==> src/rtl/apb_arb_pkg.sv <==
// Shared types and elaboration helpers for the APB master arbiter.
package apb_arb_pkg;

    typedef enum logic [1:0] {
        IDLE   = 2'd0,
        SETUP  = 2'd1,
        ACCESS = 2'd2
    } apb_state_e;

    function automatic int clog2(input int n);
        int r;
        r = 0;
        while ((1 << r) < n) r++;
        return r;
    endfunction

    // Width of the slave-select field taken from the top of the address.
    function automatic int sel_width(input int nslv);
        return (nslv > 1) ? clog2(nslv) : 1;
    endfunction

    localparam int NSLV_DEFAULT  = 4;
    localparam int SEL_W_DEFAULT = sel_width(NSLV_DEFAULT);

endpackage

==> src/rtl/apb_rr_arbiter.sv <==
// Round-robin picker: grants the first requesting bit at or after the pointer,
// wrapping modulo NREQ. Purely combinational.
module apb_rr_arbiter
    import apb_arb_pkg::*;
#(
    parameter int NREQ = 2,
    parameter int PW   = (NREQ > 1) ? clog2(NREQ) : 1
) (
    input  logic [NREQ-1:0] req_i,
    input  logic [PW-1:0]   ptr_i,
    input  logic            en_i,
    output logic [NREQ-1:0] gnt_o
);

    logic          found;
    logic [PW-1:0] idx;

    always_comb begin
        gnt_o = '0;
        found = 1'b0;
        idx   = '0;
        if (en_i) begin
            for (int k = 0; k < NREQ; k++) begin
                idx = PW'((int'(ptr_i) + k) % NREQ);
                if (!found && req_i[idx]) begin
                    gnt_o[idx] = 1'b1;
                    found      = 1'b1;
                end
            end
        end
    end

endmodule

==> src/rtl/apb_master_arb.sv <==
// APB master front-end: round-robin shares one APB bus between NREQ requesters,
// decodes the slave from the top address bits and aborts stalled transfers.
module apb_master_arb
    import apb_arb_pkg::*;
#(
    parameter int NREQ    = 2,
    parameter int NSLV    = 4,
    parameter int AWIDTH  = 8,
    parameter int DWIDTH  = 8,
    parameter int TIMEOUT = 16
) (
    input  logic                     PCLK,
    input  logic                     PRESETn,
    input  logic [NREQ-1:0]          req,
    input  logic [NREQ-1:0]          req_we,
    input  logic [NREQ*AWIDTH-1:0]   req_addr,
    input  logic [NREQ*DWIDTH-1:0]   req_wdata,
    output logic [NREQ-1:0]          gnt,
    output logic [NREQ-1:0]          done,
    output logic [DWIDTH-1:0]        rdata,
    output logic                     err,
    output logic [NSLV-1:0]          PSEL,
    output logic                     PENABLE,
    output logic                     PWRITE,
    output logic [AWIDTH-1:0]        PADDR,
    output logic [DWIDTH-1:0]        PWDATA,
    input  logic [NSLV*DWIDTH-1:0]   PRDATA,
    input  logic [NSLV-1:0]          PREADY
);

    localparam int SW = sel_width(NSLV);
    localparam int PW = (NREQ > 1) ? clog2(NREQ) : 1;
    localparam int CW = (TIMEOUT > 0) ? clog2(TIMEOUT + 1) : 1;
    localparam logic [CW-1:0] TO_LAST = (TIMEOUT > 0) ? CW'(TIMEOUT - 1) : '0;

    apb_state_e        state_q, state_d;
    logic [NREQ-1:0]   gnt_q, gnt_d;
    logic [NREQ-1:0]   done_q, done_d;
    logic [NREQ-1:0]   served_q, served_d;
    logic [DWIDTH-1:0] rdata_q, rdata_d;
    logic              err_q, err_d;
    logic [NSLV-1:0]   psel_q, psel_d;
    logic              penable_q, penable_d;
    logic              pwrite_q, pwrite_d;
    logic [AWIDTH-1:0] paddr_q, paddr_d;
    logic [DWIDTH-1:0] pwdata_q, pwdata_d;
    logic [PW-1:0]     ptr_q, ptr_d;
    logic [PW-1:0]     gidx_q, gidx_d;
    logic [CW-1:0]     cnt_q, cnt_d;

    logic [NREQ-1:0]   arb_gnt;
    logic [PW-1:0]     arb_idx;
    logic [AWIDTH-1:0] new_addr;
    logic [DWIDTH-1:0] new_wdata;
    logic              new_we;
    logic [SW-1:0]     slv_idx;
    logic              ready_sel;
    logic [DWIDTH-1:0] prdata_sel;
    logic              to_hit;

    // served_q masks the requester that is seeing its done pulse this cycle.
    apb_rr_arbiter #(.NREQ(NREQ), .PW(PW)) u_arb (
        .req_i (req & ~served_q),
        .ptr_i (ptr_q),
        .en_i  (state_q == IDLE),
        .gnt_o (arb_gnt)
    );

    always_comb begin
        arb_idx   = '0;
        new_addr  = '0;
        new_wdata = '0;
        new_we    = 1'b0;
        for (int i = 0; i < NREQ; i++) begin
            if (arb_gnt[i]) begin
                arb_idx   = PW'(i);
                new_addr  = req_addr[i*AWIDTH +: AWIDTH];
                new_wdata = req_wdata[i*DWIDTH +: DWIDTH];
                new_we    = req_we[i];
            end
        end
    end

    assign slv_idx = paddr_q[AWIDTH-1 -: SW];

    always_comb begin
        ready_sel  = 1'b0;
        prdata_sel = '0;
        for (int s = 0; s < NSLV; s++) begin
            if (slv_idx == SW'(s)) begin
                ready_sel  = PREADY[s];
                prdata_sel = PRDATA[s*DWIDTH +: DWIDTH];
            end
        end
    end

    assign to_hit = (TIMEOUT != 0) && (cnt_q == TO_LAST);

    always_comb begin
        state_d   = state_q;
        gnt_d     = gnt_q;
        done_d    = '0;
        served_d  = '0;
        rdata_d   = '0;
        err_d     = 1'b0;
        psel_d    = psel_q;
        penable_d = penable_q;
        pwrite_d  = pwrite_q;
        paddr_d   = paddr_q;
        pwdata_d  = pwdata_q;
        ptr_d     = ptr_q;
        gidx_d    = gidx_q;
        cnt_d     = cnt_q;
        case (state_q)
            IDLE: begin
                if (|arb_gnt) begin
                    gnt_d    = arb_gnt;
                    gidx_d   = arb_idx;
                    paddr_d  = new_addr;
                    pwrite_d = new_we;
                    if (new_we) pwdata_d = new_wdata;
                    psel_d   = NSLV'(1) << new_addr[AWIDTH-1 -: SW];
                    cnt_d    = '0;
                    state_d  = SETUP;
                end
            end
            SETUP: begin
                penable_d = 1'b1;
                state_d   = ACCESS;
            end
            ACCESS: begin
                // A timeout exits exactly like a completion, flagged with err.
                if (ready_sel || to_hit) begin
                    psel_d    = '0;
                    penable_d = 1'b0;
                    gnt_d     = '0;
                    done_d    = gnt_q;
                    served_d  = gnt_q;
                    err_d     = !ready_sel;
                    rdata_d   = (ready_sel && !pwrite_q) ? prdata_sel : '0;
                    ptr_d     = (gidx_q == PW'(NREQ - 1)) ? '0 : gidx_q + PW'(1);
                    state_d   = IDLE;
                end else begin
                    cnt_d = cnt_q + CW'(1);
                end
            end
            default: state_d = IDLE;
        endcase
    end

    always_ff @(posedge PCLK or negedge PRESETn) begin
        if (!PRESETn) begin
            state_q   <= IDLE;
            gnt_q     <= '0;
            done_q    <= '0;
            served_q  <= '0;
            rdata_q   <= '0;
            err_q     <= 1'b0;
            psel_q    <= '0;
            penable_q <= 1'b0;
            pwrite_q  <= 1'b0;
            paddr_q   <= '0;
            pwdata_q  <= '0;
            ptr_q     <= '0;
            gidx_q    <= '0;
            cnt_q     <= '0;
        end else begin
            state_q   <= state_d;
            gnt_q     <= gnt_d;
            done_q    <= done_d;
            served_q  <= served_d;
            rdata_q   <= rdata_d;
            err_q     <= err_d;
            psel_q    <= psel_d;
            penable_q <= penable_d;
            pwrite_q  <= pwrite_d;
            paddr_q   <= paddr_d;
            pwdata_q  <= pwdata_d;
            ptr_q     <= ptr_d;
            gidx_q    <= gidx_d;
            cnt_q     <= cnt_d;
        end
    end

    assign gnt     = gnt_q;
    assign done    = done_q;
    assign rdata   = rdata_q;
    assign err     = err_q;
    assign PSEL    = psel_q;
    assign PENABLE = penable_q;
    assign PWRITE  = pwrite_q;
    assign PADDR   = paddr_q;
    assign PWDATA  = pwdata_q;

endmodule
==> config.mk <==
export PLATFORM = ihp-sg13g2
export DESIGN_NAME = apb_master_arb
export DESIGN_NICKNAME = d
export VERILOG_FILES = /design/src/rtl/apb_arb_pkg.sv /design/src/rtl/apb_rr_arbiter.sv /design/src/rtl/apb_master_arb.sv
export SDC_FILE = /design/constraint.sdc
export NUM_CORES = 1
export LEC_CHECK = 0
export BUFFER_PORTS_ARGS = -buffer_cell sg13g2_buf_2
export CAP_MARGIN = 10
export CORE_MARGIN = 20
export CORE_UTILIZATION = 52
export DETAILED_ROUTE_END_ITERATION = 6
export PLACE_DENSITY_LB_ADDON = 0.08
export SYNTH_ARGS = -nofsm -noshare
export SYNTH_HDL_FRONTEND = slang
export SYNTH_HIERARCHICAL = 1
export SYNTH_SLANG_ARGS = --single-unit
==> constraint.sdc <==
create_clock -name PCLK -period 3.4 [get_ports PCLK]
set_clock_uncertainty 0.2 [all_clocks]
set_input_delay 0.51 -clock PCLK [delete_from_list [all_inputs] [get_ports PCLK]]
set_output_delay 0.51 -clock PCLK [all_outputs]
set_load 0.1 [all_outputs]
==> ihp-sg13g2_excerpts/config.mk <==
# Excerpt of ihp-sg13g2/config.mk
# A value set with ?= is a default, which the design's own settings replace.
export DONT_USE_CELLS += \
sg13g2_lgcp_1 \
sg13g2_sighold \
sg13g2_slgcp_1 \
sg13g2_dfrbp_2
export CORE_MARGIN ?= 17.5
export PLACE_DENSITY ?= 0.65
export MIN_ROUTING_LAYER    ?= Metal2
export MAX_ROUTING_LAYER    ?= Metal5
==> ihp-sg13g2_excerpts/tech.lef <==
# Excerpt of ihp-sg13g2/lef/sg13g2_tech.lef
LAYER Metal1
  TYPE ROUTING ;
  DIRECTION HORIZONTAL ;
  PITCH 0.42 ;
  WIDTH 0.16 ;
END Metal1
LAYER Metal2
  TYPE ROUTING ;
  DIRECTION VERTICAL ;
  PITCH 0.48 ;
  WIDTH 0.20 ;
END Metal2
LAYER Metal3
  TYPE ROUTING ;
  DIRECTION HORIZONTAL ;
  PITCH 0.42 ;
  WIDTH 0.20 ;
END Metal3
LAYER Metal4
  TYPE ROUTING ;
  DIRECTION VERTICAL ;
  PITCH 0.48 ;
  WIDTH 0.20 ;
END Metal4
LAYER Metal5
  TYPE ROUTING ;
  DIRECTION HORIZONTAL ;
  PITCH 0.42 ;
  WIDTH 0.20 ;
END Metal5
# Excerpt of ihp-sg13g2/lef/sg13g2_stdcell.lef
SITE CoreSite
  CLASS CORE ;
  SIZE 0.48 BY 3.78 ;
END CoreSite
==> ihp-sg13g2_excerpts/setRC.tcl <==
# Excerpt of ihp-sg13g2/setRC.tcl
# kohm/um and pF/um, for estimates until the routed wires are extracted.
set_layer_rc -layer Metal2 -resistance 2.53519E-03 -capacitance 1.69121E-04
set_layer_rc -layer Metal3 -resistance 1.54329E-03 -capacitance 1.82832E-04
set_layer_rc -layer Metal4 -resistance 6.31424E-04 -capacitance 1.66454E-04
set_layer_rc -layer Metal5 -resistance 6.84051E-04 -capacitance 8.57431E-05
set_wire_rc -signal -resistance 2.07259E-03 -capacitance 1.73072E-04
set_wire_rc -clock -resistance 2.48603E-03 -capacitance 1.44812E-04
==> ihp-sg13g2_excerpts/cells.lib <==
/* Parts of the Liberty data used for synthesis and timing (excerpt, values as in the source). It
   holds, for a selection of cell families, the type with the most instances after synthesis of the
   first run. It also covers part of the worst setup path after layout of the first run. Delay
   tables are given for some arcs of that path, cut to the rows and columns near its slews and
   loads. Where several tables fit an arc's edges, the slowest sets its delay; tables that set no
   delay on this path are left out. Everything else is left out. */
/* ihp-sg13g2/lib/sg13g2_stdcell_typ_1p20V_25C.lib */
library (sg13g2_stdcell_typ_1p20V_25C) {
  delay_model : table_lookup;
  capacitive_load_unit (1,pf);
  leakage_power_unit : "1pW";
  time_unit : "1ns";
  voltage_unit : "1V";
  input_threshold_pct_fall : 50;
  input_threshold_pct_rise : 50;
  nom_temperature : 25;
  nom_voltage : 1.2;
  output_threshold_pct_fall : 50;
  output_threshold_pct_rise : 50;
  slew_lower_threshold_pct_fall : 20;
  slew_lower_threshold_pct_rise : 20;
  slew_upper_threshold_pct_fall : 80;
  slew_upper_threshold_pct_rise : 80;
  operating_conditions (sg13g2_stdcell_typ_1p20V_25C) {
    process : 1;
    temperature : 25;
    voltage : 1.2;
  }
  lu_table_template (TIMING_DELAY_7x7ds1) {
    variable_1 : input_net_transition;
    variable_2 : total_output_net_capacitance;
  }
  cell (sg13g2_a21oi_2) {
    area : 14.5152;
    pin (Y) {
      direction : "output";
      function : "!((A1*A2)+B1)";
      timing () {
        related_pin : "B1";
        timing_sense : negative_unate;
        timing_type : combinational;
        when : "(A1 * !A2)";
        cell_rise (TIMING_DELAY_7x7ds1) {
          index_1 ("0.0186, 0.0966");
          index_2 ("0.001, 0.0468");
          values ( \
            "0.0401992, 0.177198", \
            "0.0660543, 0.212434" \
          );
        }
      }
    }
    pin (A1) {
      direction : "input";
      capacitance : 0.00581304;
    }
    pin (A2) {
      direction : "input";
      capacitance : 0.00608028;
    }
    pin (B1) {
      direction : "input";
      capacitance : 0.00564011;
    }
  }
  cell (sg13g2_a22oi_1) {
    area : 10.8486;
    cell_leakage_power : 138.865;
    pin (Y) {
      direction : "output";
      function : "!((A1*A2)+(B1*B2))";
      timing () {
        related_pin : "B1";
        timing_sense : negative_unate;
        timing_type : combinational;
        when : "(A1 * !A2)";
        cell_fall (TIMING_DELAY_7x7ds1) {
          index_1 ("0.0186, 0.0966, 0.174, 0.3294");
          index_2 ("0.001, 0.0234, 0.039");
          values ( \
            "0.0392895, 0.132523, 0.196442", \
            "0.0650739, 0.169775, 0.234439", \
            "0.0807496, 0.201356, 0.269038", \
            "0.101953, 0.253105, 0.329126" \
          );
        }
      }
    }
    pin (A1) {
      direction : "input";
      capacitance : 0.00310361;
    }
    pin (A2) {
      direction : "input";
      capacitance : 0.00309569;
    }
    pin (B1) {
      direction : "input";
      capacitance : 0.00303787;
    }
    pin (B2) {
      direction : "input";
      capacitance : 0.00301539;
    }
  }
  cell (sg13g2_buf_2) {
    area : 9.072;
    pin (X) {
      direction : "output";
      function : "A";
      timing () {
        related_pin : "A";
        timing_sense : positive_unate;
        timing_type : combinational;
        cell_rise (TIMING_DELAY_7x7ds1) {
          index_1 ("0.0186, 0.0966");
          index_2 ("0.001, 0.0468");
          values ( \
            "0.0560683, 0.126202", \
            "0.0935084, 0.164723" \
          );
        }
      }
    }
    pin (A) {
      direction : "input";
      capacitance : 0.00261926;
    }
  }
  cell (sg13g2_dfrbpq_1) {
    area : 48.9888;
    cell_leakage_power : 510.516;
    pin (Q) {
      direction : "output";
      function : "IQ";
    }
    pin (CLK) {
      direction : "input";
      capacitance : 0.00276968;
    }
    pin (D) {
      direction : "input";
      capacitance : 0.00141962;
    }
    pin (RESET_B) {
      direction : "input";
      capacitance : 0.00508666;
    }
    ff (IQ,IQN) {
      clear : "RESET_B'";
      clocked_on : "CLK";
      next_state : "D";
    }
  }
  cell (sg13g2_inv_1) {
    area : 5.4432;
    cell_leakage_power : 63.0032;
    pin (Y) {
      direction : "output";
      function : "!(A)";
    }
    pin (A) {
      direction : "input";
      capacitance : 0.00286745;
    }
  }
  cell (sg13g2_mux2_1) {
    area : 18.144;
    pin (X) {
      direction : "output";
      function : "(!S*A0)+(S*A1)";
      timing () {
        related_pin : "S";
        timing_sense : negative_unate;
        timing_type : combinational;
        when : "(A0 * !A1)";
        cell_fall (TIMING_DELAY_7x7ds1) {
          index_1 ("0.0966, 0.174, 0.3294");
          index_2 ("0.001, 0.0234");
          values ( \
            "0.171992, 0.237997", \
            "0.193266, 0.259153", \
            "0.223782, 0.289763" \
          );
        }
      }
    }
    pin (A0) {
      direction : "input";
      capacitance : 0.00278055;
    }
    pin (A1) {
      direction : "input";
      capacitance : 0.00288461;
    }
    pin (S) {
      direction : "input";
      capacitance : 0.00505031;
    }
  }
  cell (sg13g2_nand2_2) {
    area : 10.8864;
    pin (Y) {
      direction : "output";
      function : "!(A*B)";
      timing () {
        related_pin : "A";
        timing_sense : negative_unate;
        timing_type : combinational;
        cell_fall (TIMING_DELAY_7x7ds1) {
          index_1 ("0.0966, 0.174");
          index_2 ("0.001, 0.0468, 0.078");
          values ( \
            "0.0486642, 0.169885, 0.237191", \
            "0.0604594, 0.205843, 0.277278" \
          );
        }
      }
    }
    pin (A) {
      direction : "input";
      capacitance : 0.00559162;
    }
    pin (B) {
      direction : "input";
      capacitance : 0.00571313;
    }
  }
  cell (sg13g2_nor2_2) {
    area : 10.8864;
    pin (Y) {
      direction : "output";
      function : "!(A+B)";
      timing () {
        related_pin : "B";
        timing_sense : negative_unate;
        timing_type : combinational;
        cell_rise (TIMING_DELAY_7x7ds1) {
          index_1 ("0.0186, 0.0966");
          index_2 ("0.001, 0.0234");
          values ( \
            "0.0310609, 0.0993172", \
            "0.0515849, 0.133242" \
          );
        }
      }
    }
    pin (A) {
      direction : "input";
      capacitance : 0.00580332;
    }
    pin (B) {
      direction : "input";
      capacitance : 0.00560432;
    }
  }
  cell (sg13g2_nor2b_1) {
    area : 9.072;
    pin (Y) {
      direction : "output";
      function : "!(A+!B_N)";
      timing () {
        related_pin : "B_N";
        timing_sense : positive_unate;
        timing_type : combinational;
        cell_rise (TIMING_DELAY_7x7ds1) {
          index_1 ("0.0186, 0.0966, 0.174");
          index_2 ("0.001, 0.0234, 0.039");
          values ( \
            "0.0718906, 0.203199, 0.292994", \
            "0.105429, 0.236985, 0.327056", \
            "0.126989, 0.258726, 0.348764" \
          );
        }
      }
    }
    pin (A) {
      direction : "input";
      capacitance : 0.00292348;
    }
    pin (B_N) {
      direction : "input";
      capacitance : 0.00226593;
    }
  }
}
-- Yosys cells after proc, flatten, opt, wreduce, memory -nomap -nowiden
Cells that the tools add are included.
- bits of input ports: 74
- output and inout bits: 35
- register bits: 44
- $lt $le $gt $ge: 4
- shift operators: 1
- reductions and logical operators: 20
- muxes and demuxes: 50
- equal/unequal tests: 9
- add/sub/neg operators: 3
- bitwise gates (word level): 3
- operator list (operator ; count):
    $mux W8 ; 11
    $mux W1 ; 19
    $mux W2 ; 9
    $mux W5 ; 2
    $pmux W5 S2 ; 1
    $reduce_and A3 Y1 ; 3
    $mux W4 ; 2
    $pmux W4 S2 ; 1
    $reduce_and A2 Y1 ; 4
    $eq A2 B2 Y1 const B ; 3
    $ne A2 B2 Y1 const B ; 3
    $pmux W2 S3 ; 1
    $add A5 B1 Y5 const B ; 1
    $eq A5 B4 Y1 const B ; 1
    $eq A2 B1 Y1 const B ; 2
    $logic_and A1 B1 Y1 ; 4
    $logic_not A2 Y1 ; 2
    $lt A1 B2 Y1 const B ; 2
    $pmux W2 S2 ; 1
    $reduce_bool A2 Y1 ; 2
    $shl A1 B2 Y4 const A ; 1
    $logic_not A1 Y1 ; 3
    $add A1 B1 Y1 const B ; 2
    $and A2 B2 Y2 ; 1
    other kinds (7) ; 9

-- Longest topological paths before layout
Gate-level depths: netlist of the first run.
- depth after elaboration: 15
- gate-level depth with buffers: 9
- gate-level depth less buffers: 8

-- Cells and area by module
Netlist of the first run, hierarchy kept.
- modules (own cells, without submodules) (module ; instances ; cells an instance ; area each (um^2)):
    apb_master_arb ; 1 ; 198 ; 3945.4
    apb_rr_arbiter ; 1 ; 5 ; 56.2

-- Worst setup path after synthesis of the first run
OpenSTA, ideal clock, no wires.
- path kind: input to register
- start: input port req[0]
- end: register psel_q[1], in the netlist PSEL[1]
- arrival time: 1.386 ns
- data required time: 3.071 ns
- stages on the path: 8
- slack: 1.685 ns
- path through: nor2b_1 nand2_2 a21oi_2 nor2b_1 buf_1 a22oi_1 or3_1 o21ai_1
- longest elaborated chain between the ends: 14
- elaborated cells on any way between the ends: 22
- ends and longest elaborated chain (item ; RTL line ; text):
    from (decl) ; apb_master_arb.sv:14 ; input logic [NREQ-1:0] req,
    $and A2 B2 Y2 (*) ; apb_master_arb.sv:63 ; .req_i (req & ~served_q),
    $mux W1 (implied by the code) (2 in a row) ; apb_rr_arbiter.sv:25 ; if (!found && req_i[idx]) begin
    $mux W1 ; apb_rr_arbiter.sv:25 ;
    $mux W1 ; apb_rr_arbiter.sv:22 ; if (en_i) begin
    $logic_not A1 Y1 ; apb_rr_arbiter.sv:25 ;
    $logic_and A1 B1 Y1 ; apb_rr_arbiter.sv:25 ;
    $mux W2 (*) ; apb_rr_arbiter.sv:25 ;
    $mux W2 (*) ; apb_rr_arbiter.sv:22 ;
    net arb_gnt[0] ; apb_master_arb.sv:51 ; logic [NREQ-1:0] arb_gnt;
    $mux W8 (2 in a row) ; apb_master_arb.sv:75 ; if (arb_gnt[i]) begin
    $shl A1 B2 Y4 ; apb_master_arb.sv:122 ; psel_d = NSLV'(1) << new_addr[AWIDTH-1 -: SW];
    $mux W4 ; apb_master_arb.sv:116 ; if (|arb_gnt) begin
    $pmux W4 S2 ; apb_master_arb.sv:114 ; case (state_q)
    to (signal assigned) ; apb_master_arb.sv:174 ; psel_q <= psel_d;
    to (decl) ; apb_master_arb.sv:42 ; logic [NSLV-1:0] psel_q, psel_d;
Mark *: on every way through the listed nets, which the timed path passes. The rest lies on a longest branch. The select of a mux whose other input is x is not followed.
A chain may end at the register's enable or synchronous reset.

-- Final worst setup path of the first run
- start: input port req[0]
- end: register pwdata_q[5], in the netlist PWDATA[5]
- longest elaborated chain between the ends: 12
- elaborated cells on any way between the ends: 20
- ends and longest elaborated chain (item ; RTL line ; text):
    $and A2 B2 Y2 (*) ; apb_master_arb.sv:63 ;
    $mux W1 (implied by the code) (2 in a row) ; apb_rr_arbiter.sv:25 ;
    $mux W1 ; apb_rr_arbiter.sv:25 ;
    $mux W1 ; apb_rr_arbiter.sv:22 ;
    $logic_not A1 Y1 ; apb_rr_arbiter.sv:25 ;
    $logic_and A1 B1 Y1 ; apb_rr_arbiter.sv:25 ;
    $mux W2 (*) ; apb_rr_arbiter.sv:25 ;
    $mux W2 (*) ; apb_rr_arbiter.sv:22 ;
    net arb_gnt[0] ; apb_master_arb.sv:51 ;
    $mux W1 (2 in a row) ; apb_master_arb.sv:75 ;
    $reduce_and A3 Y1 (no source line) ; n/a ;
    to (signal assigned) ; apb_master_arb.sv:178 ; pwdata_q <= pwdata_d;
    to (decl) ; apb_master_arb.sv:46 ; logic [DWIDTH-1:0] pwdata_q, pwdata_d;
Marked as above.

-- The excerpt's cells in the synthesized netlist of the first run
- cells by type (cell type ; count ; area (um^2)):
    dfrbpq_1 ; 44 ; 2155.5
    a22oi_1 ; 24 ; 260.4
    inv_1 ; 19 ; 103.4
    nor2b_1 ; 13 ; 117.9
    mux2_1 ; 9 ; 163.3
    a21oi_2 ; 3 ; 43.5
    nand2_2 ; 2 ; 21.8
    nor2_2 ; 1 ; 10.9
    types not in the excerpt (20) ; 88 ; 1124.9
    total ; 203 ; 4001.7

-- Slew, load and delay along the final worst setup path of the first run
Loads are pin plus wire capacitance. Wire resistance can move a delay away from a plain table lookup.
- path kind: input to register
- arrival at the input port: 0.5100 ns
- arcs (cell type ; timing arc ; edge in and out ; input wire delay (ns) ; slew at the input (ns) ; fanout ; load (pF) ; arc delay (ns) ; output arrival (ns)):
    buf_2 ; A->X ; rise->rise ; 0.0000 ; 0.0001 ; 1 ; 0.0046 ; 0.0526 ; 0.5627
    nor2b_1 ; B_N->Y ; rise->rise ; 0.0000 ; 0.0206 ; 2 ; 0.0132 ; 0.1445 ; 0.7072
    nand2_2 ; A->Y ; rise->fall ; 0.0001 ; 0.1250 ; 1 ; 0.0069 ; 0.0698 ; 0.7771
    a21oi_2 ; B1->Y ; fall->rise ; 0.0000 ; 0.0500 ; 5 ; 0.0212 ; 0.1126 ; 0.8898
    nor2b_1 ; B_N->Y ; rise->rise ; 0.0002 ; 0.1122 ; 4 ; 0.0156 ; 0.1956 ; 1.0856
    a22oi_1 ; B1->Y ; rise->fall ; 0.0001 ; 0.1540 ; 1 ; 0.0070 ; 0.1081 ; 1.1939
    nor2_2 ; B->Y ; fall->rise ; 0.0001 ; 0.0868 ; 2 ; 0.0066 ; 0.0689 ; 1.2629
    buf_1 ; A->X ; rise->rise ; 0.0000 ; 0.0555 ; 8 ; 0.0505 ; 0.2066 ; 1.4696
    mux2_1 ; S->X ; rise->fall ; 0.0005 ; 0.2101 ; 1 ; 0.0039 ; 0.2088 ; 1.6790
- arrival time: 1.6790 ns
- data required time: 3.3125 ns
- slack: 1.6336 ns

==> summary.txt, run 1 <==
Timing
  • Fmax: 566 MHz
  • Setup-failing EPs final: 0
  • Measured slew at the worst slew-check pin: 329 ps
  • RSZ-0062 raised after global routing: false
  • Period Utilization, post-route: 0.520
  • Max-slew violations: 0
  • Final hold violation count: 0
  • Pins over their fanout limit: 0
  • Setup TNS: 0 ps
  • Max-slew headroom: 0.869
  • Post-layout min period: 1770 ps

Global route
  • First-pass GRT wire length: 13700 µm
  • Grt ovf: 0
  • Initial antenna violation count: 0
  • Vias in the first global route: 1972
  • Pin count of the biggest net entering global routing: 9
  • GRT Overall Usage: 0.0785

Yosys
  • #FFs+latches synth: 44
  • Top_reg_cell synth: dfrbpq_1
  • Post-Syn Instances: 203
  • Netlist Area Pre-Place: 4000 µm²
  • Ys Warns: 4
  • Seq/Total Area, Yosys: 0.539
  • Post-Synthesis Net Count: 277
  • Synthesized area per cell: 19.7 µm²
  • Synth unique cells: 28

Power and ir drop
  • LEAKAGE: 163 nW
  • VDD IR max: 0.00517 V
  • Pwr Density: 445 nW/µm²

Critical path
  • Crit-path max FO: 8
  • FF-to-FF path depth: 9
  • Worst setup EP type: flop
  • Crit Path Class: input pin to flop
  • Cell family with most CP delay: simple AND/OR/NAND/NOR gates
  • Startpoint Class: input pin
  • Number of buffers and inverters on the critical path: 2
  • Crit-path cells: buf_2 -> nor2b_1 -> nand2_2 -> a21oi_2 -> nor2b_1 -> a22oi_1 -> nor2_2 -> buf_1 -> mux2_1
  • Reg-to-reg slack, setup: 1640 ps
  • Worst EP required: 3310 ps
  • Max incr delay on CP: 210 ps
  • Slowest CP cell: buf_1
  • WP data arrival: 1680 ps
  • Most frequent CP cell: nor2b_1
  • Number of cells on the critical path: 9
  • Start of the worst register-to-register path: state_q[1]$_DFFE_PN0P_
  • Worst r2r dst: PWDATA[5]$_DFFE_PN0P_

Floorplanning
  • Die Span Y: 128 µm
  • Core Footprint: 7260 µm²
  • DIE AREA: 16300 µm²
  • Width of the die: 128 µm
  • Rows: 22
  • Tap Cells: 0
  • Initial Utilization: 0.551
  • I/O pin count: 109

Route
  • First-pass DRT Iterations: 4
  • Residual DRC count: 0
  • Initial drt markers: 76
  • Routed Antenna Nets: 0
  • Via/cell ratio: 5.53
  • Via Count: 1840
  • Wire per inst: 27.2 µm
  • WL final: 9070 µm

Clocking
  • Clock-pin slew on the worst setup and hold paths: 40 ps
  • Hold_buf cts: 0
  • TritonCTS Buffers: 9
  • Clock tree buffer depth: 2
  • CTS tree: done
  • Clock sinks: 44
  • CTS HTree Levels: 3
  • Post-CTS sizing: 0
  • Postcts setup bufs: 0
  • Clk Latency, worst-skew pair: 230 ps
  • CTS Root Cell: buf_4

Layout
  • Most frequent cells in the layout: 108 x buf_2, 44 x dfrbpq_1, 24 x a22oi_1
  • Final Non-Filler Cells: 333
  • N_diodes: 0
  • P&R area growth vs syn: 28.8%
  • Commonest non-fill, non-tap cell in the layout: buf_2
  • Share of cells above drive strength 1: 0.378
  • Nets: 405

Placed design
  • Routability Congestion: 0.576
  • Post-Place Cells: 320
  • Dpl hpwl: 7590 µm
  • Port bufs: 108

Worst hold path
  • Hold EP: PENABLE$_DFFE_PN0P_
  • Hold Crit Class: flop to flop
  • Worst hold path cell count: 2
  • Hold Crit Start: PENABLE$_DFFE_PN0P_

Flow run
  • Max cap viols: 0

Outcome
  • Status: completed
-- metal layers --
| metal | track usage | wire [µm] |
|---|---|---|
| Metal3 | 0.113 | 3630 |
| Metal2 | 0.214 | 5360 |
| Metal4 | 0 | 76 |
| Metal5 | 0 | 0 |
-- cell usage after synthesis (2+ instances only) --
library cell	count	area [µm²]
mux4_1	9	343
nand2_2	2	21.8
and2_1	8	72.6
a21oi_2	3	43.5
a22oi_1	24	260
nand3b_1	5	63.5
nor2_1	4	29.0
nand2_1	12	87.1
nand2b_1	4	36.3
mux2_1	9	163
buf_1	7	50.8
a21o_1	6	76.2
a21oi_1	4	36.3
or2_1	2	18.1
o21ai_1	16	145
dfrbpq_1	44	2160
nor3_1	3	27.2
inv_1	19	103
nor2b_1	13	118
-- how the worst max path moves through the flow --
stage,from,to,slack [ps]
floorplan,req[0],PSEL[1]$_DFFE_PN0P_,1680
global placement,req[0],cnt_q[2]$_DFFE_PN0P_,1450
detailed placement,req[0],PWDATA[6]$_DFFE_PN0P_,1400
CTS,req[0],PWDATA[6]$_DFFE_PN0P_,1640
global route,state_q[1]$_DFFE_PN0P_,PADDR[0]$_DFFE_PN0P_,1510
finish,req[0],PWDATA[5]$_DFFE_PN0P_,1630
-- worst reg2reg max path: stages (launching register included) --
cell and delay (ps):
dfrbpq_1 200, or2_1 160, inv_1 110, nand2_2 70
a21oi_2 110, nor2b_1 200, a22oi_1 110, nor2_2 70
buf_1 210, mux2_1 210
-- sequential cells by signal, summed over array words and instances, names as in the netlist --
name and cells:
err 1, gnt 2, PENABLE 1, cnt_q 5
state_q 2, rdata 8, PSEL 4, ptr_q 1
gidx_q 1, served_q 2, PADDR 8, PWDATA 8
PWRITE 1
-- final cells by class --
class                   count  area (µm²)
flip-flops and latches     44        2160
fillers                   353        2110
multi-input cells         130        1630
repair buffers            126        1110
clock buffers               9         131
inverters                  20         111
clock inverters             4        21.8
-- per-stage QoR --
stage | instance area [µm²] | hold WS, ps | setup slack, ps | total power (W) | util
6_report | 5150 | 90.4 | 1630 | 0.00230 | 0.710
4_1_cts | 5150 | 96.1 | 1640 | 0.00231 | 0.710
2_1_floorplan | 4000 | 75.9 | 1680 | 0.00188 | -
3_5_place_dp | 5000 | 82.0 | 1400 | 0.00210 | 0.689
3_3_place_gp | 5000 | 78.9 | 1450 | 0.00208 | 0.689
5_1_grt | 5150 | 104 | 1510 | 0.00241 | 0.710
-- cells by family after synthesis --
family	after synthesis	synth area share
flip-flops	44	0.539
AO/OA/AOI/OAI	53	0.140
AND/OR/NAND/NOR	59	0.139
buffers and inverters	29	0.0553
multiplexers	18	0.127
-- where the power goes --
part	internal (W)	total, W	switching, W
registers	0.000936	0.00101	0.0000699
clock network	0.000101	0.000214	0.000114
logic	0.000348	0.00108	0.000727
total	0.00139	0.00230	0.000911
No activity file was read; power rests on OpenSTA's default activity.
==> run 2: changes to the inputs <==
- ABC_AREA: not set -> 1
- CORE_UTILIZATION: 52 -> 48
- clock period: 3.4 -> 1.8 ns (I/O delays scaled with it)
==> summary.txt, run 2 <==
Clocking
  • CTS HTree Levels: 3
  • Clock sinks: 44
  • Clk Latency, worst-skew pair: 220 ps
  • Postcts setup bufs: 0
  • Post-CTS sizing: 0
  • CTS Root Cell: buf_4
  • TritonCTS Buffers: 9
  • Clock tree buffer depth: 2
  • CTS tree: done
  • Hold_buf cts: 0
  • Clock-pin slew on the worst setup and hold paths: 50 ps

Yosys
  • Post-Syn Instances: 238
  • Synthesized area per cell: 16.2 µm²
  • Seq/Total Area, Yosys: 0.560
  • Netlist Area Pre-Place: 3850 µm²
  • Top_reg_cell synth: dfrbpq_1
  • Post-Synthesis Net Count: 312
  • Ys Warns: 4
  • Area leader, netlist: dfrbpq_1
  • Post-synth top cells: 44 x dfrbpq_1, 42 x nand2_1, 33 x a22oi_1
  • Post-synth top area share: 0.560
  • Synth unique cells: 21
  • Synth area leaders: dfrbpq_1 56%, a22oi_1 9.3%, nand2_1 7.9%, nand3_1 4.0%, o21ai_1 4.0%
  • Most common cell in the netlist: dfrbpq_1
  • #FFs+latches synth: 44

Route
  • Wire per inst: 24.3 µm
  • Routed Antenna Nets: 0
  • Via/cell ratio: 5.43
  • First-pass DRT Iterations: 7
  • Residual DRC count: 0
  • Initial drt markers: 79
  • Via Count: 1997
  • WL final: 8960 µm

Layout
  • P&R area growth vs syn: 30.1%
  • Most frequent cells in the layout: 109 x buf_2, 44 x dfrbpq_1, 42 x nand2_1
  • Share of cells above drive strength 1: 0.367
  • Nets: 440
  • Final Util: 0.674
  • Commonest non-fill, non-tap cell in the layout: buf_2
  • N_diodes: 0

Critical path
  • Worst EP required: 1690 ps
  • Start of the worst register-to-register path: state_q[0]$_DFFE_PN0P_
  • Startpoint Class: flop
  • Cell family with most CP delay: simple AND/OR/NAND/NOR gates
  • Worst setup EP type: flop
  • Slowest CP cell: dfrbpq_1
  • Most frequent CP cell: nor2_2
  • Worst r2r dst: PWDATA[5]$_DFFE_PN0P_
  • WP data arrival: 1390 ps
  • Reg-to-reg slack, setup: 300 ps
  • Crit Path Class: flop to flop
  • FF-to-FF path depth: 8
  • Number of buffers and inverters on the critical path: 1
  • Crit-path max FO: 8
  • Crit-path cells: nor2_2 -> nand2_2 -> nor2_2 -> nor2b_1 -> a22oi_1 -> nand2b_2 -> buf_1 -> o21ai_1
  • Max incr delay on CP: 200 ps

Floorplanning
  • I/O pin count: 109
  • Initial Utilization: 0.519
  • Width of the die: 130 µm
  • Die Span Y: 130 µm
  • Tap Cells: 0
  • Core Footprint: 7420 µm²
  • Rows: 22
  • DIE AREA: 16800 µm²

Power and ir drop
  • VDD IR max: 0.0118 V
  • Clock share of power: 0.098
  • Sequential share of power: 0.455
  • Switching pwr: 0.00175 W
  • LEAKAGE: 182 nW
  • Comb pwr share: 0.448
  • Internal: 0.00238 W
  • Pwr Density: 824 nW/µm²
  • Switch share: 0.424

Worst hold path
  • Hold Crit Start: req_addr[0]
  • Hold EP: PADDR[0]$_DFFE_PN0P_
  • Worst hold path cell count: 3
  • Hold Crit Class: input pin to flop

Placed design
  • Dpl hpwl: 7390 µm
  • Port bufs: 108
  • Routability Congestion: 0.498

Timing
  • Setup TNS: 0 ps
  • Max-slew violations: 0
  • Post-layout min period: 1500 ps
  • Final hold violation count: 0
  • Setup-failing EPs final: 0
  • Measured slew at the worst slew-check pin: 362 ps
  • Period Utilization, post-route: 0.835
  • Pins over their fanout limit: 0
  • Max-slew headroom: 0.856
  • RSZ-0062 raised after global routing: false
  • Fmax: 666 MHz

Global route
  • First-pass GRT wire length: 12900 µm
  • Pin count of the biggest net entering global routing: 9
  • Vias in the first global route: 2073
  • Grt ovf: 0
  • GRT Overall Usage: 0.0709
  • Initial antenna violation count: 0

Outcome
  • Status: completed

Flow run
  • Max cap viols: 0
-- run 2: changes by cell type in the layout (fill, tap and decap cells not counted), sizes merged, moves of 4 or more --
cell | previous run | this run
mux2 | 9 | 0
inv | 24 | 28
nand3 | 0 | 17
nand2 | 14 | 47
a21oi | 7 | 11
nor2b | 13 | 6
a22oi | 24 | 33
nand3b | 5 | 0
a21o | 6 | 1
mux4 | 9 | 0
and2 | 8 | 1
nor2 | 5 | 21
-- run 2: worst max-delay path by stage --
| stage | startpoint | to | slack (ps) | depth (start not counted) |
|---|---|---|---|---|
| 6_report | state_q[0]$_DFFE_PN0P_ | PWDATA[5]$_DFFE_PN0P_ | 300 | 8 |
| 5_1_grt | state_q[0]$_DFFE_PN0P_ | PWDATA[3]$_DFFE_PN0P_ | 130 | 8 |
| 2_1_floorplan | served_q[0]$_DFF_PN0_ | PWDATA[6]$_DFFE_PN0P_ | 160 | 11 |
| 3_3_place_gp | req[0] | PSEL[0]$_DFFE_PN0P_ | 180 | 13 |
| 4_1_cts | state_q[0]$_DFFE_PN0P_ | PWDATA[3]$_DFFE_PN0P_ | 300 | 8 |
| 3_5_place_dp | req[0] | PSEL[2]$_DFFE_PN0P_ | 150 | 13 |
-- run 2: routing by layer --
metal,up-vias,routed length [µm],global-route usage
Metal2,867,4730,0.176
Metal4,0,116,0
Metal3,24,4110,0.115
Metal5,-,0,0
Metal1,1106,-,-
-- run 2: kinds of logic after synthesis --
family,after synthesis,synth area share
AOI/OAI and AO/OA,62,0.162
DFF,44,0.560
and+or+nand+nor,99,0.214
buffers and inverters,33,0.0636
-- run 2: final cells by class --
cell class,instances,area [µm²]
Fill cell,371,2420
Multi-Input combinational cell,161,1450
Inverter,24,138
Timing Repair Buffer,126,1110
Clock inverter,4,21.8
Clock buffer,9,131
Sequential cell,44,2160
-- run 2: worst min-delay path, stage by stage --
cell     delay, ps
buf_2           50
a22oi_1         50
o21ai_1         40
-- run 2: through the flow --
step / instances / instance area [µm²] / power, W / hold WS, ps / setup slack (ps)
final: 368 / 5010 / 0.00413 / 46.5 / 298
after global routing: 368 / 5010 / 0.00433 / 41.9 / 126
after CTS: 368 / 5010 / 0.00415 / 37.3 / 302
after detailed placement: 355 / 4860 / 0.00375 / 68.5 / 149
after global placement: 355 / 4860 / 0.00374 / 63.8 / 184
after floorplan: 238 / 3850 / 0.00332 / 56.6 / 165
-- run 2: power groups by stage --
stage	clock [W]	combinational, W	sequential (W)
final	0.000402	0.00185	0.00188
after floorplan	0	0.000622	0.00270
after global routing	0.000446	0.00198	0.00190
after detailed placement	0	0.00186	0.00189
after global placement	0	0.00185	0.00189
after CTS	0.000412	0.00186	0.00188
==> run 3: changes to the inputs <==
- ABC_AREA: 1 -> 0
- clock period: 1.8 -> 1.5 ns (I/O delays scaled with it)
==> summary.txt, run 3 (synthesis results as in run 1) <==
Outcome
  • Status: completed

Critical path
  • WP data arrival: 1340 ps
  • Crit-path cells: or2_1 -> inv_2 -> nand2_2 -> a21oi_2 -> nor2b_2 -> a22oi_1 -> nor2_2 -> buf_8 -> mux2_1
  • Worst setup EP type: flop
  • Cell family with most CP delay: simple AND/OR/NAND/NOR gates
  • Start of the worst register-to-register path: state_q[0]$_DFFE_PN0P_
  • Reg-to-reg slack, setup: 70 ps
  • Worst r2r dst: PWDATA[0]$_DFFE_PN0P_
  • Crit Path Class: flop to flop
  • FF-to-FF path depth: 9
  • Number of buffers and inverters on the critical path: 2
  • Startpoint Class: flop
  • Max incr delay on CP: 180 ps
  • Slowest CP cell: dfrbpq_1
  • Crit-path max FO: 8
  • Worst EP required: 1410 ps

Floorplanning
  • Tap Cells: 0
  • I/O pin count: 109
  • Initial Utilization: 0.507
  • DIE AREA: 17200 µm²
  • Core Footprint: 7890 µm²
  • Rows: 23
  • Width of the die: 131 µm
  • Die Span Y: 131 µm

Timing
  • Fmax: 698 MHz
  • Pins over their fanout limit: 0
  • Setup ws final: 67.8 ps
  • Measured slew at the worst slew-check pin: 296 ps
  • Max-slew violations: 0
  • Setup-failing EPs final: 0
  • Post-layout min period: 1430 ps
  • Final hold violation count: 0
  • RSZ-0062 raised after global routing: true
  • Max-slew headroom: 0.882
  • Period Utilization, post-route: 0.955

Flow run
  • Max cap viols: 0

Route
  • First-pass DRT Iterations: 4
  • WL final: 9910 µm
  • Routed Antenna Nets: 0
  • Residual DRC count: 0
  • Via Count: 2095
  • Initial drt markers: 104
  • Via/cell ratio: 5.82
  • Wire per inst: 27.5 µm

Power and ir drop
  • Switching pwr: 0.00213 W
  • VDD IR max: 0.0134 V
  • Comb pwr share: 0.481
  • Sequential share of power: 0.422
  • Clock share of power: 0.097
  • Pwr Density: 985 nW/µm²
  • Internal: 0.00328 W
  • LEAKAGE: 185 nW
  • Switch share: 0.394

Layout
  • Commonest non-fill, non-tap cell in the layout: buf_2
  • Share of cells above drive strength 1: 0.394
  • P&R area growth vs syn: 37.3%
  • Final Non-Filler Cells: 360
  • Nets: 429
  • Most frequent cells in the layout: 114 x buf_2, 40 x dfrbpq_1, 28 x buf_1
  • N_diodes: 0

Global route
  • First-pass GRT wire length: 15200 µm
  • Grt ovf: 0
  • GRT Overall Usage: 0.0803
  • Pin count of the biggest net entering global routing: 9
  • Vias in the first global route: 2182
  • Initial antenna violation count: 0

Clocking
  • Clk Latency, worst-skew pair: 230 ps
  • CTS tree: done
  • CTS HTree Levels: 3
  • Clock sinks: 44
  • TritonCTS Buffers: 9
  • CTS Root Cell: buf_4
  • Clock-pin slew on the worst setup and hold paths: 50 ps
  • Clock tree buffer depth: 2

Placed design
  • Routability Congestion: 0.571
  • DP Worst Slack: -68.6 ps
  • Dpl hpwl: 8060 µm
  • Port bufs: 108
  • Post-Place Cells: 333

Worst hold path
  • Hold Crit Class: input pin to flop
  • Hold EP: PADDR[3]$_DFFE_PN0P_
  • Hold Crit Start: req_addr[3]
  • Worst hold path cell count: 4
==> run 3: changes by cell type in the layout (fill, tap and decap cells not counted), sizes merged, moves of 16 or more <==
cell   before  now
nand2      47   14
buf       135  155
nand3      17    0
nor2       21    5
==> run 3: power by group through the flow <==
stage / Sequential (W) / Clock, W / Combinational [W]
detailed placement: 0.00231 / 0 / 0.00256
finish: 0.00229 / 0.000523 / 0.00260
global placement: 0.00230 / 0 / 0.00253
global route: 0.00232 / 0.000577 / 0.00276
floorplan: 0.00328 / 0 / 0.000992
CTS: 0.00229 / 0.000537 / 0.00260
==> run 3: area by class of cell <==
cell class | instances | area (µm²)
clock buffers | 12 | 152
multi-input cells | 130 | 1630
repair buffers | 150 | 1420
clock inverters | 4 | 21.8
fillers | 393 | 2390
inverters | 20 | 112
flip-flops and latches | 44 | 2160
==> run 3: what timing repair did <==
item                                    in CTS  in global routing
resized for setup                            2                  5
hold endpoints to repair                     7                  0
pin swaps                                    0                  1
endpoints found under the setup margin       8                 20
hold buffers                                 7                  0
setup buffers                                3                  2
==> run 3: through the flow <==
step / power (W) / hold slack, ps / instance area, µm² / setup TNS, ps / util
after CTS: 0.00543 / 53.8 / 5480 / 0 / 0.694
after global placement: 0.00484 / 75.7 / 5160 / -6.45 / 0.654
after detailed placement: 0.00487 / 83.4 / 5160 / -480 / 0.654
after floorplan: 0.00427 / 75.9 / 4010 / -5.63 / -
after global routing: 0.00566 / 51.7 / 5490 / -158 / 0.697
final: 0.00541 / 62.8 / 5490 / 0 / 0.697
==> run 3: worst max-delay path by stage <==
| stage | startpoint | end | slack, ps | depth (start not counted) |
|---|---|---|---|---|
| global placement | req[1] | PWDATA[7]$_DFFE_PN0P_ | -6 | 9 |
| CTS | state_q[0]$_DFFE_PN0P_ | PSEL[2]$_DFFE_PN0P_ | 20 | 9 |
| finish | state_q[0]$_DFFE_PN0P_ | PWDATA[0]$_DFFE_PN0P_ | 70 | 9 |
| global route | state_q[0]$_DFFE_PN0P_ | PWDATA[0]$_DFFE_PN0P_ | -30 | 9 |
| floorplan | state_q[1]$_DFFE_PN0P_ | PSEL[1]$_DFFE_PN0P_ | -6 | 9 |
| detailed placement | req[1] | PWDATA[0]$_DFFE_PN0P_ | -70 | 9 |
==> run 3: routing by layer <==
metal	GRT usage	routed length (µm)
Metal2	0.226	5710
Metal4	0	407
Metal3	0.110	3800
Metal5	0	0
==> run 3: tightest hold or removal path: cells and delay by family <==
| kind | cells | cell delay (ps) |
|---|---|---|
| buffers and inverters | 1 | 60 |
| and+or+nand+nor | 1 | 70 |
| AOI/OAI and AO/OA | 2 | 120 |
